--- config.mk ---
export PLATFORM = ihp-sg13g2
export DESIGN_NAME = fpu_issue_ctrl
export DESIGN_NICKNAME = d
export VERILOG_FILES = /design/src/rtl/fpu_issue_ctrl.sv
export SDC_FILE = /design/constraint.sdc
export NUM_CORES = 1
export LEC_CHECK = 0
export ABC_AREA = 1
export BUFFER_PORTS_ARGS = -buffer_cell sg13g2_buf_2
export CAP_MARGIN = 15
export CORE_UTILIZATION = 50
export CTS_BUF_LIST = sg13g2_buf_8
export DETAILED_ROUTE_END_ITERATION = 16
export PLACE_DENSITY = 0.75
export RECOVER_POWER = 50
export SLEW_MARGIN = 20
export SYNTH_ARGS = -nofsm -noshare
export SYNTH_HDL_FRONTEND = slang
export SYNTH_SLANG_ARGS = --single-unit
--- constraint.sdc ---
create_clock -name clk -period 0.8 [get_ports clk]
set_input_delay 0.08 -clock clk [delete_from_list [all_inputs] [get_ports clk]]
set_output_delay 0.08 -clock clk [all_outputs]
set_load 0.005 [all_outputs]
--- src/rtl/fpu_issue_ctrl.sv ---
// rtl/fpu_issue_ctrl.sv - operand FIFO and issue/capture sequencer for the half-precision FPU adder (optional FPU_ISSUE_STATS_EN)
module fpu_issue_ctrl #(
    parameter int DEPTH = 4,
    parameter int AW    = 2
) (
    input  logic        clk,
    input  logic        rst_n,
    input  logic        in_valid,
    output logic        in_ready,
    input  logic [15:0] in_a,
    input  logic [15:0] in_b,
    output logic [15:0] Asem,
    output logic [15:0] Bsem,
    input  logic [15:0] Rsem,
    output logic        out_valid,
    input  logic        out_ready,
    output logic [15:0] out_r
`ifdef FPU_ISSUE_STATS_EN
    ,
    output logic [15:0] stat_issued,
    output logic [15:0] stat_special
`endif
);

    typedef enum logic [1:0] {
        IDLE     = 2'd0,
        ISSUE    = 2'd1,
        WAIT_OUT = 2'd2
    } state_t;

    localparam logic [AW:0]   FULL_CNT = (AW+1)'(DEPTH);
    localparam logic [AW:0]   CNT_ONE  = (AW+1)'(1);
    localparam logic [AW-1:0] PTR_ONE  = AW'(1);

    state_t        state, next_state;
    logic [31:0]   mem [DEPTH];
    logic [AW-1:0] wr_ptr, rd_ptr;
    logic [AW:0]   count;
    logic          push, pop, capture, release_out;

    assign in_ready = (count != FULL_CNT);
    assign push     = in_valid && in_ready;

    always_comb begin
        next_state  = state;
        pop         = 1'b0;
        capture     = 1'b0;
        release_out = 1'b0;
        case (state)
            IDLE: begin
                if (count != '0) begin
                    pop        = 1'b1;
                    next_state = ISSUE;
                end
            end
            ISSUE: begin
                capture    = 1'b1;
                next_state = WAIT_OUT;
            end
            WAIT_OUT: begin
                if (out_ready) begin
                    release_out = 1'b1;
                    if (count != '0) begin
                        pop        = 1'b1;
                        next_state = ISSUE;
                    end else begin
                        next_state = IDLE;
                    end
                end
            end
            default: next_state = IDLE;
        endcase
    end

    // Storage carries no reset; validity is tracked solely by count and pointers.
    always_ff @(posedge clk) begin
        if (push) begin
            mem[wr_ptr] <= {in_a, in_b};
        end
    end

    always_ff @(posedge clk or negedge rst_n) begin
        if (!rst_n) begin
            state     <= IDLE;
            wr_ptr    <= '0;
            rd_ptr    <= '0;
            count     <= '0;
            Asem      <= 16'h0000;
            Bsem      <= 16'h0000;
            out_r     <= 16'h0000;
            out_valid <= 1'b0;
        end else begin
            state <= next_state;
            if (push) begin
                wr_ptr <= wr_ptr + PTR_ONE;
            end
            if (pop) begin
                rd_ptr <= rd_ptr + PTR_ONE;
                Asem   <= mem[rd_ptr][31:16];
                Bsem   <= mem[rd_ptr][15:0];
            end
            if (push && !pop) begin
                count <= count + CNT_ONE;
            end else if (pop && !push) begin
                count <= count - CNT_ONE;
            end
            if (capture) begin
                out_r     <= Rsem;
                out_valid <= 1'b1;
            end else if (release_out) begin
                out_valid <= 1'b0;
            end
        end
    end

`ifdef FPU_ISSUE_STATS_EN
    always_ff @(posedge clk or negedge rst_n) begin
        if (!rst_n) begin
            stat_issued  <= 16'h0000;
            stat_special <= 16'h0000;
        end else begin
            if (pop && stat_issued != 16'hFFFF) begin
                stat_issued <= stat_issued + 16'h0001;
            end
            if (capture && Rsem[14:10] == 5'b11111 && stat_special != 16'hFFFF) begin
                stat_special <= stat_special + 16'h0001;
            end
        end
    end
`endif

endmodule
==> results of run 1 <==
[layout by cell type, fill, tap and decap left out, drive strengths merged, types with 2 or more instances in the layout]
| master | n |
|---|---|
| nor3 | 3 |
| nor2 | 101 |
| dfrbpq | 186 |
| nand2b | 64 |
| dlygate4sd3 | 50 |
| o21ai | 99 |
| inv | 87 |
| xnor2 | 3 |
| tiehi | 128 |
| a22oi | 33 |
| a21oi | 2 |
| buf | 295 |
| nand2 | 275 |
| mux2 | 16 |
| nand3 | 36 |
| nand4 | 2 |
[per-stage QoR]
stage	setup slack, ns	hold slack [ns]	util, %	std cells	power (W)
6_report	-0.185	0.103	71.7	1381	0.0426
5_1_grt	-0.245	0.0888	71.7	1381	0.0447
4_1_cts	-0.156	0.00725	70.7	1379	0.0419
3_5_place_dp	-0.175	0.259	60.3	1262	0.0327
3_3_place_gp	-0.154	0.258	60.3	1262	0.0323
2_1_floorplan	-0.0524	0.154	-	1088	0.0281
[cell families (layout without fill, tap and decap cells)]
logic type             Yosys count  after routing  share of synthesized area [%]
AND/OR/NAND/NOR                482            482                           23.6
flip-flops                     186            186                           56.9
buffers and inverters          139            432                           9.30
AO/OA/AOI/OAI                  134            134                           8.00
multiplexers                    16             16                           1.81
XOR/XNOR                         3              3                          0.272
other                            1            128                         0.0453
[what timing repair did]
| item | 4_1_cts | 5_1_grt |
|---|---|---|
| endpoints found under the hold margin | 123 | 3 |
| pin swaps | 4 | 9 |
| hold buffers | 49 | 1 |
| gates cloned | 0 | 0 |
| endpoints found under the setup margin | 175 | 181 |
| resized for setup | 163 | 50 |
| setup buffers | 12 | 3 |
[cell type report]
class	count	share of cell area (%)
tie cells	128	4.17
clock inverters	8	0.196
flip-flops and latches	186	41.0
clock buffers	49	5.19
repair buffers	296	21.0
multi-input cells	635	26.4
inverters	79	2.14
[registers in the layout (all words and copies together) (netlist names)]
name / count
wr_ptr: 2
mem: 128
rd_ptr: 2
out_valid: 1
out_r: 16
state: 2
Asem: 16
count: 3
Bsem: 16
[report_power, final]
group / total (W) / internal (W) / switching, W
registers: 0.0205 / 0.0188 / 0.00164
clock network: 0.00724 / 0.00452 / 0.00272
logic: 0.0149 / 0.00792 / 0.00700
total: 0.0426 / 0.0313 / 0.0114
[synth_stat cells, drive strengths merged]
cell	count
nor2	101
a22oi	33
xnor2	3
nor3	3
nand4	2
o21ai	99
nand2	275
nand3	36
a21oi	2
dfrbpq	186
mux2	16
nor2b	1
buf	60
nand2b	64
tiehi	1
inv	79
[tightest hold or removal path: stages]
cell	delay, ns
buf_2	0.09
nand2_2	0.06
buf_2	0.08
xnor2_1	0.06
[metal layers]
| metal | routed length [microns] | vias to the layer above | track usage [%] |
|---|---|---|---|
| Metal1 | - | 3892 | - |
| Metal2 | 18400 | 3378 | 24.3 |
| Metal3 | 14300 | 183 | 15.1 |
| Metal4 | 995 | 6 | 0.0675 |
| Metal5 | 34 | - | 0 |
[final timing paths]
path / end
worst max register to register: mem[3][14]
min in group asynchronous: Bsem[1]
worst min register to register: mem[1][7]
worst max-delay path: mem[3][14]
max in group asynchronous: out_r[8]
worst min-delay path: wr_ptr[0]
==> summary.txt, run 1 <==
Min path
  – Worst hold path depth: 4
  – Hold WC Path Type: input pin to flip-flop
  – Hold Crit Start: in_valid

Synth
  – Synth warnings: 1
  – Post-Syn Area: 16,000 sq um
  – Top-area cell type share of the netlist area: 56.9%
  – Seq cells post-synth: 186
  – Avg Cell Area, Syn: about 17 sq um
  – Distinct cells, synth: 24
  – Synth area leader: dfrbpq_1
  – Synth Instances: around 960
  – Main area contributors after synthesis: dfrbpq_1, nand2_1, o21ai_1
  – Sequential area share after synthesis: between 50% and 60%

Routing
  – DRC: 0
  – Vias per Instance: 5.40
  – Routed len/inst: 24.4 microns
  – Vias: 7,459
  – Routed Antenna Nets: 0
  – Starting DRT DRC Count: a little over 400
  – WL final: between 30,000 and 40,000 microns
  – DR pass1 iterations: 5

Place
  – DP HPWL: around 23,000 microns
  – Count of input and output buffers: 101
  – GPL Wtd Cong: 0.479
  – Placed inst area: 18,700 sq um

Clocking
  – CTS tree: built
  – Worst-case clock buffer depth: 3
  – Htree depth: 5
  – Cts bufs inserted: 49
  – Root Buffer: buf_8
  – Clock latency on the worst-skew pair: between 0.3 and 0.4 ns
  – Sink Count: 186
  – Reg clk slew, reported paths: 0.03 ns

Worst setup path
  – Crit Path Class: flip-flop to flip-flop
  – Crit end category: flip-flop
  – Worst path max stage delay: 0.19 ns
  – R2r startpoint: count[0]
  – CP Launch Type: flip-flop
  – Slowest CP cell: dfrbpq_2
  – Crit path cell chain: nor2_2 -> nand2_2 -> nand4_1 -> buf_4 -> buf_2 -> buf_8 -> nand2_1 -> o21ai_1
  – Delay-heaviest family, CP: simple AND/OR/NAND/NOR gates
  – Crit path DAT: around 1.2 ns
  – R2R Setup Slk: -0.19 ns
  – FF-to-FF path depth: 8
  – Worst path required time: 0.97 ns
  – CP max FO: 8
  – CP Launch Point: count[0]
  – Critical path buffers and inverters: 3
  – WP depth: 8

GRT
  – Total global routing overflow: 0
  – GRT Total Usage: 9.62%
  – First-pass GRT wire length: 51,500 microns
  – Initial antenna violation count: 0
  – Largest net degree at the start of global routing: 17
  – Vias in the first global route: 7,738

Timing
  – Final setup viols: 190
  – Max-fanout violation count: 1
  – Fmax: 1.02 GHz
  – Final Hold Vio Count: 0
  – Setup Skew: 0.00675 ns
  – RSZ-0062 raised after global routing: yes
  – Setup WS post-layout: -0.185 ns
  – Rel. slew slack: 89.6%
  – Final period util: 123%
  – Minimum clock period after layout: 0.985 ns
  – Least-Margin Pin Slew: between 0.2 and 0.3 ns
  – Post-route setup TNS: -24.02 ns
  – Slew Viols, Final: 0

Floorplan
  – Cell Rows: 46
  – Placeable core area: 31,000 sq um
  – Die W: 214 microns
  – TAP cells: 0
  – Io pins: 102
  – Die ar.: 45,800 sq um
  – Starting Density: 51.6%
  – Chip height: between 200 and 250 microns

Finish
  – Design area: 22,300 sq um
  – Multi-input gate area: 5870 sq um
  – Filler cell count: between 1,000 and 1,500
  – Antenna cells: 0
  – Share of cells above drive strength 1: around 30%
  – Nets@finish: around 1,400
  – Register Area: 9120 sq um
  – Area delta synth->final: 39.1%

Power and ir drop
  – Leakage Power: 757 nW
  – Peak supply drop: 0.0289 V
  – PwrDens: 1920 nW/um^2

Outcome
  – Violated checks: fanout limit, setup timing
  – Status: complete, but fails checks

Flow run
  – # Max-Cap Violations: 0
(Power assumes the default switching activity.)
==> inputs of run 2 (changes only) <==
--- a/config.mk
+++ b/config.mk
@@ -9,8 +9,8 @@
 export BUFFER_PORTS_ARGS = -buffer_cell sg13g2_buf_2
 export CAP_MARGIN = 15
-export CORE_UTILIZATION = 50
+export CORE_UTILIZATION = 43
 export CTS_BUF_LIST = sg13g2_buf_8
 export DETAILED_ROUTE_END_ITERATION = 16
-export PLACE_DENSITY = 0.75
+export PLACE_DENSITY = 0.66
 export RECOVER_POWER = 50
 export SLEW_MARGIN = 20
==> constraint.sdc (replaced) <==
create_clock -name clk -period 0.8 [get_ports clk]
set_input_delay 0.04 -clock clk [delete_from_list [all_inputs] [get_ports clk]]
set_output_delay 0.04 -clock clk [all_outputs]
set_load 0.005 [all_outputs]
==> summary.txt, run 2 (same netlist as run 1, synthesis figures left out) <==
Flow run
  – # Max-Cap Violations: 0 (unchanged)

Min path
  – Hold Crit Start: out_ready
  – Worst hold path depth: 5 (+1)
  – Hold EP: state[1]
  – Hold WC Path Type: input pin to flip-flop

Timing
  – Setup Skew: 0.00555 ns (-0.00120 ns)
  – Slew Viols, Final: 0 (unchanged)
  – Final period util: 123% (-0.20 points)
  – Max-fanout violation count: 1 (unchanged)
  – Final setup viols: 197 (+3.7%)
  – Rel. slew slack: 89.6% (about the same)
  – Setup WS post-layout: -0.184 ns (+0.00162 ns)
  – Final Hold Vio Count: 0 (unchanged)
  – Fmax: 1.02 GHz (+0.16%)
  – Least-Margin Pin Slew: 0.261 ns (-0.000167 ns)
  – Worst hold slack: 0.0393 ns (-0.0637 ns)
  – Minimum clock period after layout: 0.984 ns (-0.00162 ns)
  – RSZ-0062 raised after global routing: yes

Power and ir drop
  – Peak supply drop: 0.0297 V (+2.7%)
  – Leakage Power: 1060 nW (+40%)
  – PwrDens: 1900 nW/um^2 (-0.74%)
  – Design Power: 0.0429 W (+0.66%)

Floorplan
  – Placeable core area: 36,400 sq um (+17%)
  – Io pins: 102 (unchanged)
  – Cell Rows: 50 (+8.7%)
  – Starting Density: 44.0% (-7.6 points)
  – Die W: 228 microns (+6.6%)
  – TAP cells: 0 (unchanged)
  – Chip height: 228 microns (+6.6%)
  – Die ar.: 52,000 sq um (+14%)

Finish
  – Share of cells above drive strength 1: 30.6% (+0.20 points)
  – Multi-input gate area: 5890 sq um (+0.40%)
  – Nets@finish: 1,443 (+1.1%)
  – Area delta synth->final: 41.0%
  – Register Area: 9120 sq um (about the same)
  – Most common cell after layout, fill and taps aside: dfrbpq_1
  – Commonest cells after routing, fill and taps aside: dfrbpq_1, nand2_2, tiehi
  – Max FFs per register: 128 (unchanged)
  – Filler cell count: 1,844 (+37%)
  – Top reg by flops: mem
  – Antenna cells: 0 (unchanged)

GRT
  – Initial antenna violation count: 0 (unchanged)
  – GRT busiest layer: Metal2
  – Metal3 Usage GRT: 13.0% (-2.0 points)
  – Vias in the first global route: 7,598 (-1.8%)
  – First-pass GRT wire length: 49,400 microns (-4.0%)
  – Total global routing overflow: 0 (unchanged)
  – Metal4 Use GR: 0% (-0.068 points)
  – GRT Total Usage: 8.11% (-1.5 points)
  – Largest net degree at the start of global routing: 17 (unchanged)
  – Metal2 usage: 20.1% (-4.2 points)

Worst setup path
  – Critical path buffers and inverters: 3 (unchanged)
  – Crit end category: flip-flop
  – CP Launch Point: count[0]
  – Crit path cell chain: nor2_2 -> a21oi_2 -> nand3_1 -> buf_8 -> inv_16 -> buf_16 -> nand2_2 -> nand2_2
  – FF-to-FF path depth: 8 (unchanged)
  – Worst path max stage delay: 0.19 ns (about the same)
  – CP Launch Type: flip-flop
  – Reg2reg end: mem[2][6]
  – Crit path DAT: 1.17 ns (about the same)
  – Slowest CP cell: dfrbpq_2
  – Worst path required time: 0.99 ns (+0.02 ns)
  – R2R Setup Slk: -0.18 ns (about the same)
  – CP max FO: 8 (unchanged)
  – Delay-heaviest family, CP: simple AND/OR/NAND/NOR gates
  – R2r startpoint: count[0]
  – CP dominant cell by count: nand2_2
  – Crit Path Class: flip-flop to flip-flop

Routing
  – WL Metal3: 13,700 microns (-4.5%)
  – Routed Antenna Nets: 0 (unchanged)
  – WL final: 31,700 microns (-6.2%)
  – Starting DRT DRC Count: 299 (-27%)
  – Metal4 WL: 509 microns (-49%)
  – DR pass1 iterations: 4 (-1)
  – DRC: 0 (unchanged)
  – Vias: 7,141 (-4.3%)
  – Vias per Instance: 5.12 (-5.2%)
  – Wl on Metal2: 17,400 microns (-5.4%)
  – Routed len/inst: 22.7 microns (-7.1%)

Clocking
  – Worst-case clock buffer depth: 3 (unchanged)
  – Sink Count: 186 (unchanged)
  – Root Buffer: buf_8
  – Cts bufs inserted: 49 (unchanged)
  – Clock latency on the worst-skew pair: 0.30 ns (about the same)
  – CTS tree: built
  – Reg clk slew, reported paths: 0.03 ns (about the same)
  – Htree depth: 5 (unchanged)

Place
  – DP HPWL: 23,100 microns (+1.4%)
  – GPL Wtd Cong: 0.474 (-1.1%)
  – Place WS: -0.222 ns (-0.0469 ns)
  – Count of input and output buffers: 101 (unchanged)

Outcome
  – Violated checks: fanout limit, setup timing
  – Status: complete, but fails checks
run 2: cell types whose count changed in the layout (fill, tap and decap cells not counted), moves of 5 or more:
| cell | change |
|---|---|
| nor2_1 | -5 |
| nor2_2 | +5 |
| buf_16 | +11 |
| buf_2 | +9 |
| buf_1 | +14 |
| buf_8 | -16 |
run 2: final cells by class:
class	count	area share (%)
clock buffer	49	5.12
clock inverter	6	0.145
tie	128	4.12
inverter	79	2.21
sequential	186	40.4
timing repair buffer	312	21.9
multi-input combinational	635	26.1
run 2: repair_timing:
action / CTS / global route
pin swaps: 4 / 12
hold endpoints to repair: 148 / 2
resized for setup: 147 / 81
hold buffers: 50 / 1
setup buffers: 11 / 9
setup endpoints to repair: 182 / 183
run 2: power by group:
part / internal, W / total (W) / switching [W]
combinational: 0.00852 / 0.0153 / 0.00680
sequential: 0.0188 / 0.0205 / 0.00163
clock: 0.00451 / 0.00713 / 0.00263
total: 0.0319 / 0.0429 / 0.0111
run 2: layer usage:
layer   part of all wire, %  vias up
Metal3                   43       69
Metal4                  1.6        5
Metal2                   55     3139
Metal1                    -     3928
Metal5                 0.19        -
run 2: worst reg2reg max path: stages (launching register included):
cell	delay (ns)
dfrbpq_2	0.19
nor2_2	0.06
a21oi_2	0.09
nand3_1	0.17
buf_8	0.15
inv_16	0.05
buf_16	0.08
nand2_2	0.06
nand2_2	0.04
run 2: worst max-delay path by stage:
stage                       endpoint  slack (ns)  depth (start not counted)
after floorplan           mem[1][10]       -0.05                          8
final                      mem[2][6]       -0.18                          8
after global placement     mem[2][7]       -0.13                          8
after global routing      mem[0][22]       -0.24                          8
after detailed placement     Asem[4]       -0.22                          7
after CTS                 mem[2][19]       -0.15                          8
run 2: per-stage QoR:
| step | area [sq um] | TNS, ns | util [%] | std cells |
|---|---|---|---|---|
| final | 22600 | -22.45 | 62.0 | 1395 |
| after global routing | 22600 | -33.49 | 62.0 | 1395 |
| after CTS | 21900 | -19.02 | 60.2 | 1386 |
| after detailed placement | 18900 | -19.50 | 51.9 | 1270 |
| after global placement | 18900 | -14.54 | 51.8 | 1269 |
| after floorplan | 17100 | -5.15 | - | 1088 |
==> inputs of run 3 (changes only) <==
==> constraint.sdc (replaced) <==
create_clock -name clk -period 0.8 [get_ports clk]
set_input_delay 0.08 -clock clk [delete_from_list [all_inputs] [get_ports clk]]
set_output_delay 0.08 -clock clk [all_outputs]
set_load 0.005 [all_outputs]
==> summary.txt, run 3 (same netlist as run 1, synthesis figures left out) <==
Timing
  – Final Hold Vio Count: 0 (unchanged)
  – Final setup viols: 183 (-7.1%)
  – Least-Margin Pin Slew: 0.248 ns (-0.0134 ns)
  – Final period util: 122% (-0.76 points)
  – Rel. slew slack: 90.1% (+0.53 points)
  – Fmax: 1.02 GHz (+0.62%)
  – Slew Viols, Final: 0 (unchanged)
  – Setup WS post-layout: -0.177 ns (+0.00610 ns)
  – Setup Skew: 0.0118 ns (+0.00623 ns)
  – Max-fanout violation count: 1 (unchanged)
  – Minimum clock period after layout: 0.977 ns (-0.00610 ns)
  – RSZ-0062 raised after global routing: yes

Routing
  – Metal4 WL: 685 microns (+35%)
  – WL final: 32,300 microns (+2.1%)
  – DR pass1 iterations: 4 (unchanged)
  – Starting DRT DRC Count: 327 (+9.4%)
  – Routed Antenna Nets: 0 (unchanged)
  – Wl on Metal2: 17,600 microns (+1.0%)
  – Vias: 7,203 (+0.87%)
  – Vias per Instance: 5.14 (+0.36%)
  – WL Metal3: 14,100 microns (+2.7%)
  – Routed len/inst: 23.1 microns (+1.6%)
  – DRC: 0 (unchanged)

GRT
  – GRT Total Usage: 8.16% (+0.050 points)
  – Initial antenna violation count: 0 (unchanged)
  – Largest net degree at the start of global routing: 17 (unchanged)
  – Total global routing overflow: 0 (unchanged)
  – First-pass GRT wire length: 49,900 microns (+0.83%)
  – Vias in the first global route: 7,632 (+0.45%)

Finish
  – Commonest cells after routing, fill and taps aside: dfrbpq_1, nand2_1, tiehi
  – Nets@finish: 1,450 (+0.49%)
  – Max FFs per register: 128 (unchanged)
  – Design area: 22,400 sq um (-0.81%)
  – Most common cell after layout, fill and taps aside: dfrbpq_1
  – Share of cells above drive strength 1: 28.0% (-2.6 points)
  – Antenna cells: 0 (unchanged)
  – Area delta synth->final: 39.9%
  – Finished Layout Cells: 1,402 (+0.50%)
  – Register Area: 9120 sq um (unchanged)
  – Top reg by flops: mem
  – Filler cell count: 1,824 (-1.1%)
  – Multi-input gate area: 5760 sq um (-2.2%)

Floorplan
  – Cell Rows: 50 (unchanged)
  – Die ar.: 52,000 sq um (unchanged)
  – Placeable core area: 36,400 sq um (unchanged)
  – Chip height: 228 microns (unchanged)
  – Die W: 228 microns (unchanged)
  – Io pins: 102 (unchanged)
  – Starting Density: 44.0% (unchanged)
  – TAP cells: 0 (unchanged)

Power and ir drop
  – Peak supply drop: 0.0238 V (-20%)
  – PwrDens: 1920 nW/um^2 (+1.2%)
  – Design Power: 0.0431 W (+0.41%)
  – Leakage Power: 1070 nW (+1.1%)

Place
  – Placed inst area: 18,900 sq um (about the same)
  – DP HPWL: 23,400 microns (+1.4%)
  – Placed cell count: 1,275 (+0.39%)
  – Count of input and output buffers: 101 (unchanged)
  – GPL Wtd Cong: 0.482 (+1.6%)

Outcome
  – Status: complete, but fails checks
  – Violated checks: fanout limit, setup timing

Clocking
  – Root Buffer: buf_8
  – Worst-case clock buffer depth: 3 (unchanged)
  – CTS tree: built
  – Sink Count: 186 (unchanged)
  – Cts bufs inserted: 49 (unchanged)
  – Reg clk slew, reported paths: 0.03 ns (about the same)
  – Clock latency on the worst-skew pair: 0.31 ns (about the same)
  – Htree depth: 5 (unchanged)

Worst setup path
  – Crit end category: flip-flop
  – Worst path max stage delay: 0.18 ns (about the same)
  – Worst path required time: 0.97 ns (-0.02 ns)
  – Slowest CP cell: dfrbpq_2
  – Crit path cell chain: nor2_2 -> nand2_2 -> nand4_1 -> buf_4 -> buf_1 -> nand2_1 -> o21ai_1
  – Crit path DAT: 1.14 ns (-0.03 ns)
  – Crit Path Class: flip-flop to flip-flop
  – CP Launch Type: flip-flop
  – CP max FO: 6 (-2)

Flow run
  – # Max-Cap Violations: 0 (unchanged)

Min path
  – Hold WC Path Type: input pin to flip-flop
-- run 3: cell types whose count changed in the layout (fill, tap and decap cells not counted), sizes merged --
| cell | change |
|---|---|
| buf | +9 |
| dlygate4sd3 | -2 |
-- run 3: per-stage QoR --
step | hold WS (ns) | worst slack [ns] | setup TNS (ns) | utilization (%)
after floorplan | 0.154 | -0.0524 | -5.15 | -
after global placement | 0.262 | -0.135 | -15.29 | 51.9
after detailed placement | 0.263 | -0.274 | -23.61 | 51.9
after CTS | 0.0354 | -0.164 | -21.03 | 59.6
after global routing | 0.0882 | -0.257 | -32.44 | 61.5
final | 0.0827 | -0.177 | -22.90 | 61.5
-- run 3: path summary, 6_finish.rpt --
check	to	slack, ns	start	depth (start not counted)
max in group asynchronous	Bsem[4]	0.27	rst_n	3
worst min register to register	mem[1][29]	0.28	mem[1][29]	2
min in group asynchronous	out_r[2]	0.16	rst_n	2
worst max register to register	mem[3][0]	-0.18	count[0]	7
worst min-delay path	state[1]	0.08	out_ready	5
worst max-delay path	mem[3][0]	-0.18	count[0]	7
-- run 3: final cells by class --
class,instances,area share (%)
tie,128,4.15
clock inverter,6,0.146
sequential,186,40.7
inverter,79,2.15
multi-input combinational,635,25.7
timing repair buffer,319,21.9
clock buffer,49,5.16
-- run 3: worst max-delay path, delay by kind of cell (launching register included) --
kind | cells | cell delay (ns)
simple gates | 4 | 0.34
compound gates | 1 | 0.05
buf+inv | 2 | 0.27
flops | 1 | 0.18
-- run 3: where the power goes --
group / internal (W) / switching [W]
Sequential: 0.0188 / 0.00160
Clock: 0.00451 / 0.00262
Combinational: 0.00863 / 0.00691
-- run 3: metal layers --
| metal | vias to the layer above | GRT usage [%] | part of all wire [%] |
|---|---|---|---|
| Metal5 | - | 0 | 0.025 |
| Metal3 | 103 | 13.4 | 43 |
| Metal2 | 3147 | 19.9 | 54 |
| Metal4 | 2 | 0 | 2.1 |
| Metal1 | 3951 | - | - |
-- run 3: what timing repair did --
item / in CTS / in global routing
pin swaps: 15 / 21
hold buffers: 49 / 0
endpoints found under the hold margin: 128 / 0
setup endpoints to repair: 182 / 182
resized for setup: 105 / 87
setup buffers: 15 / 11
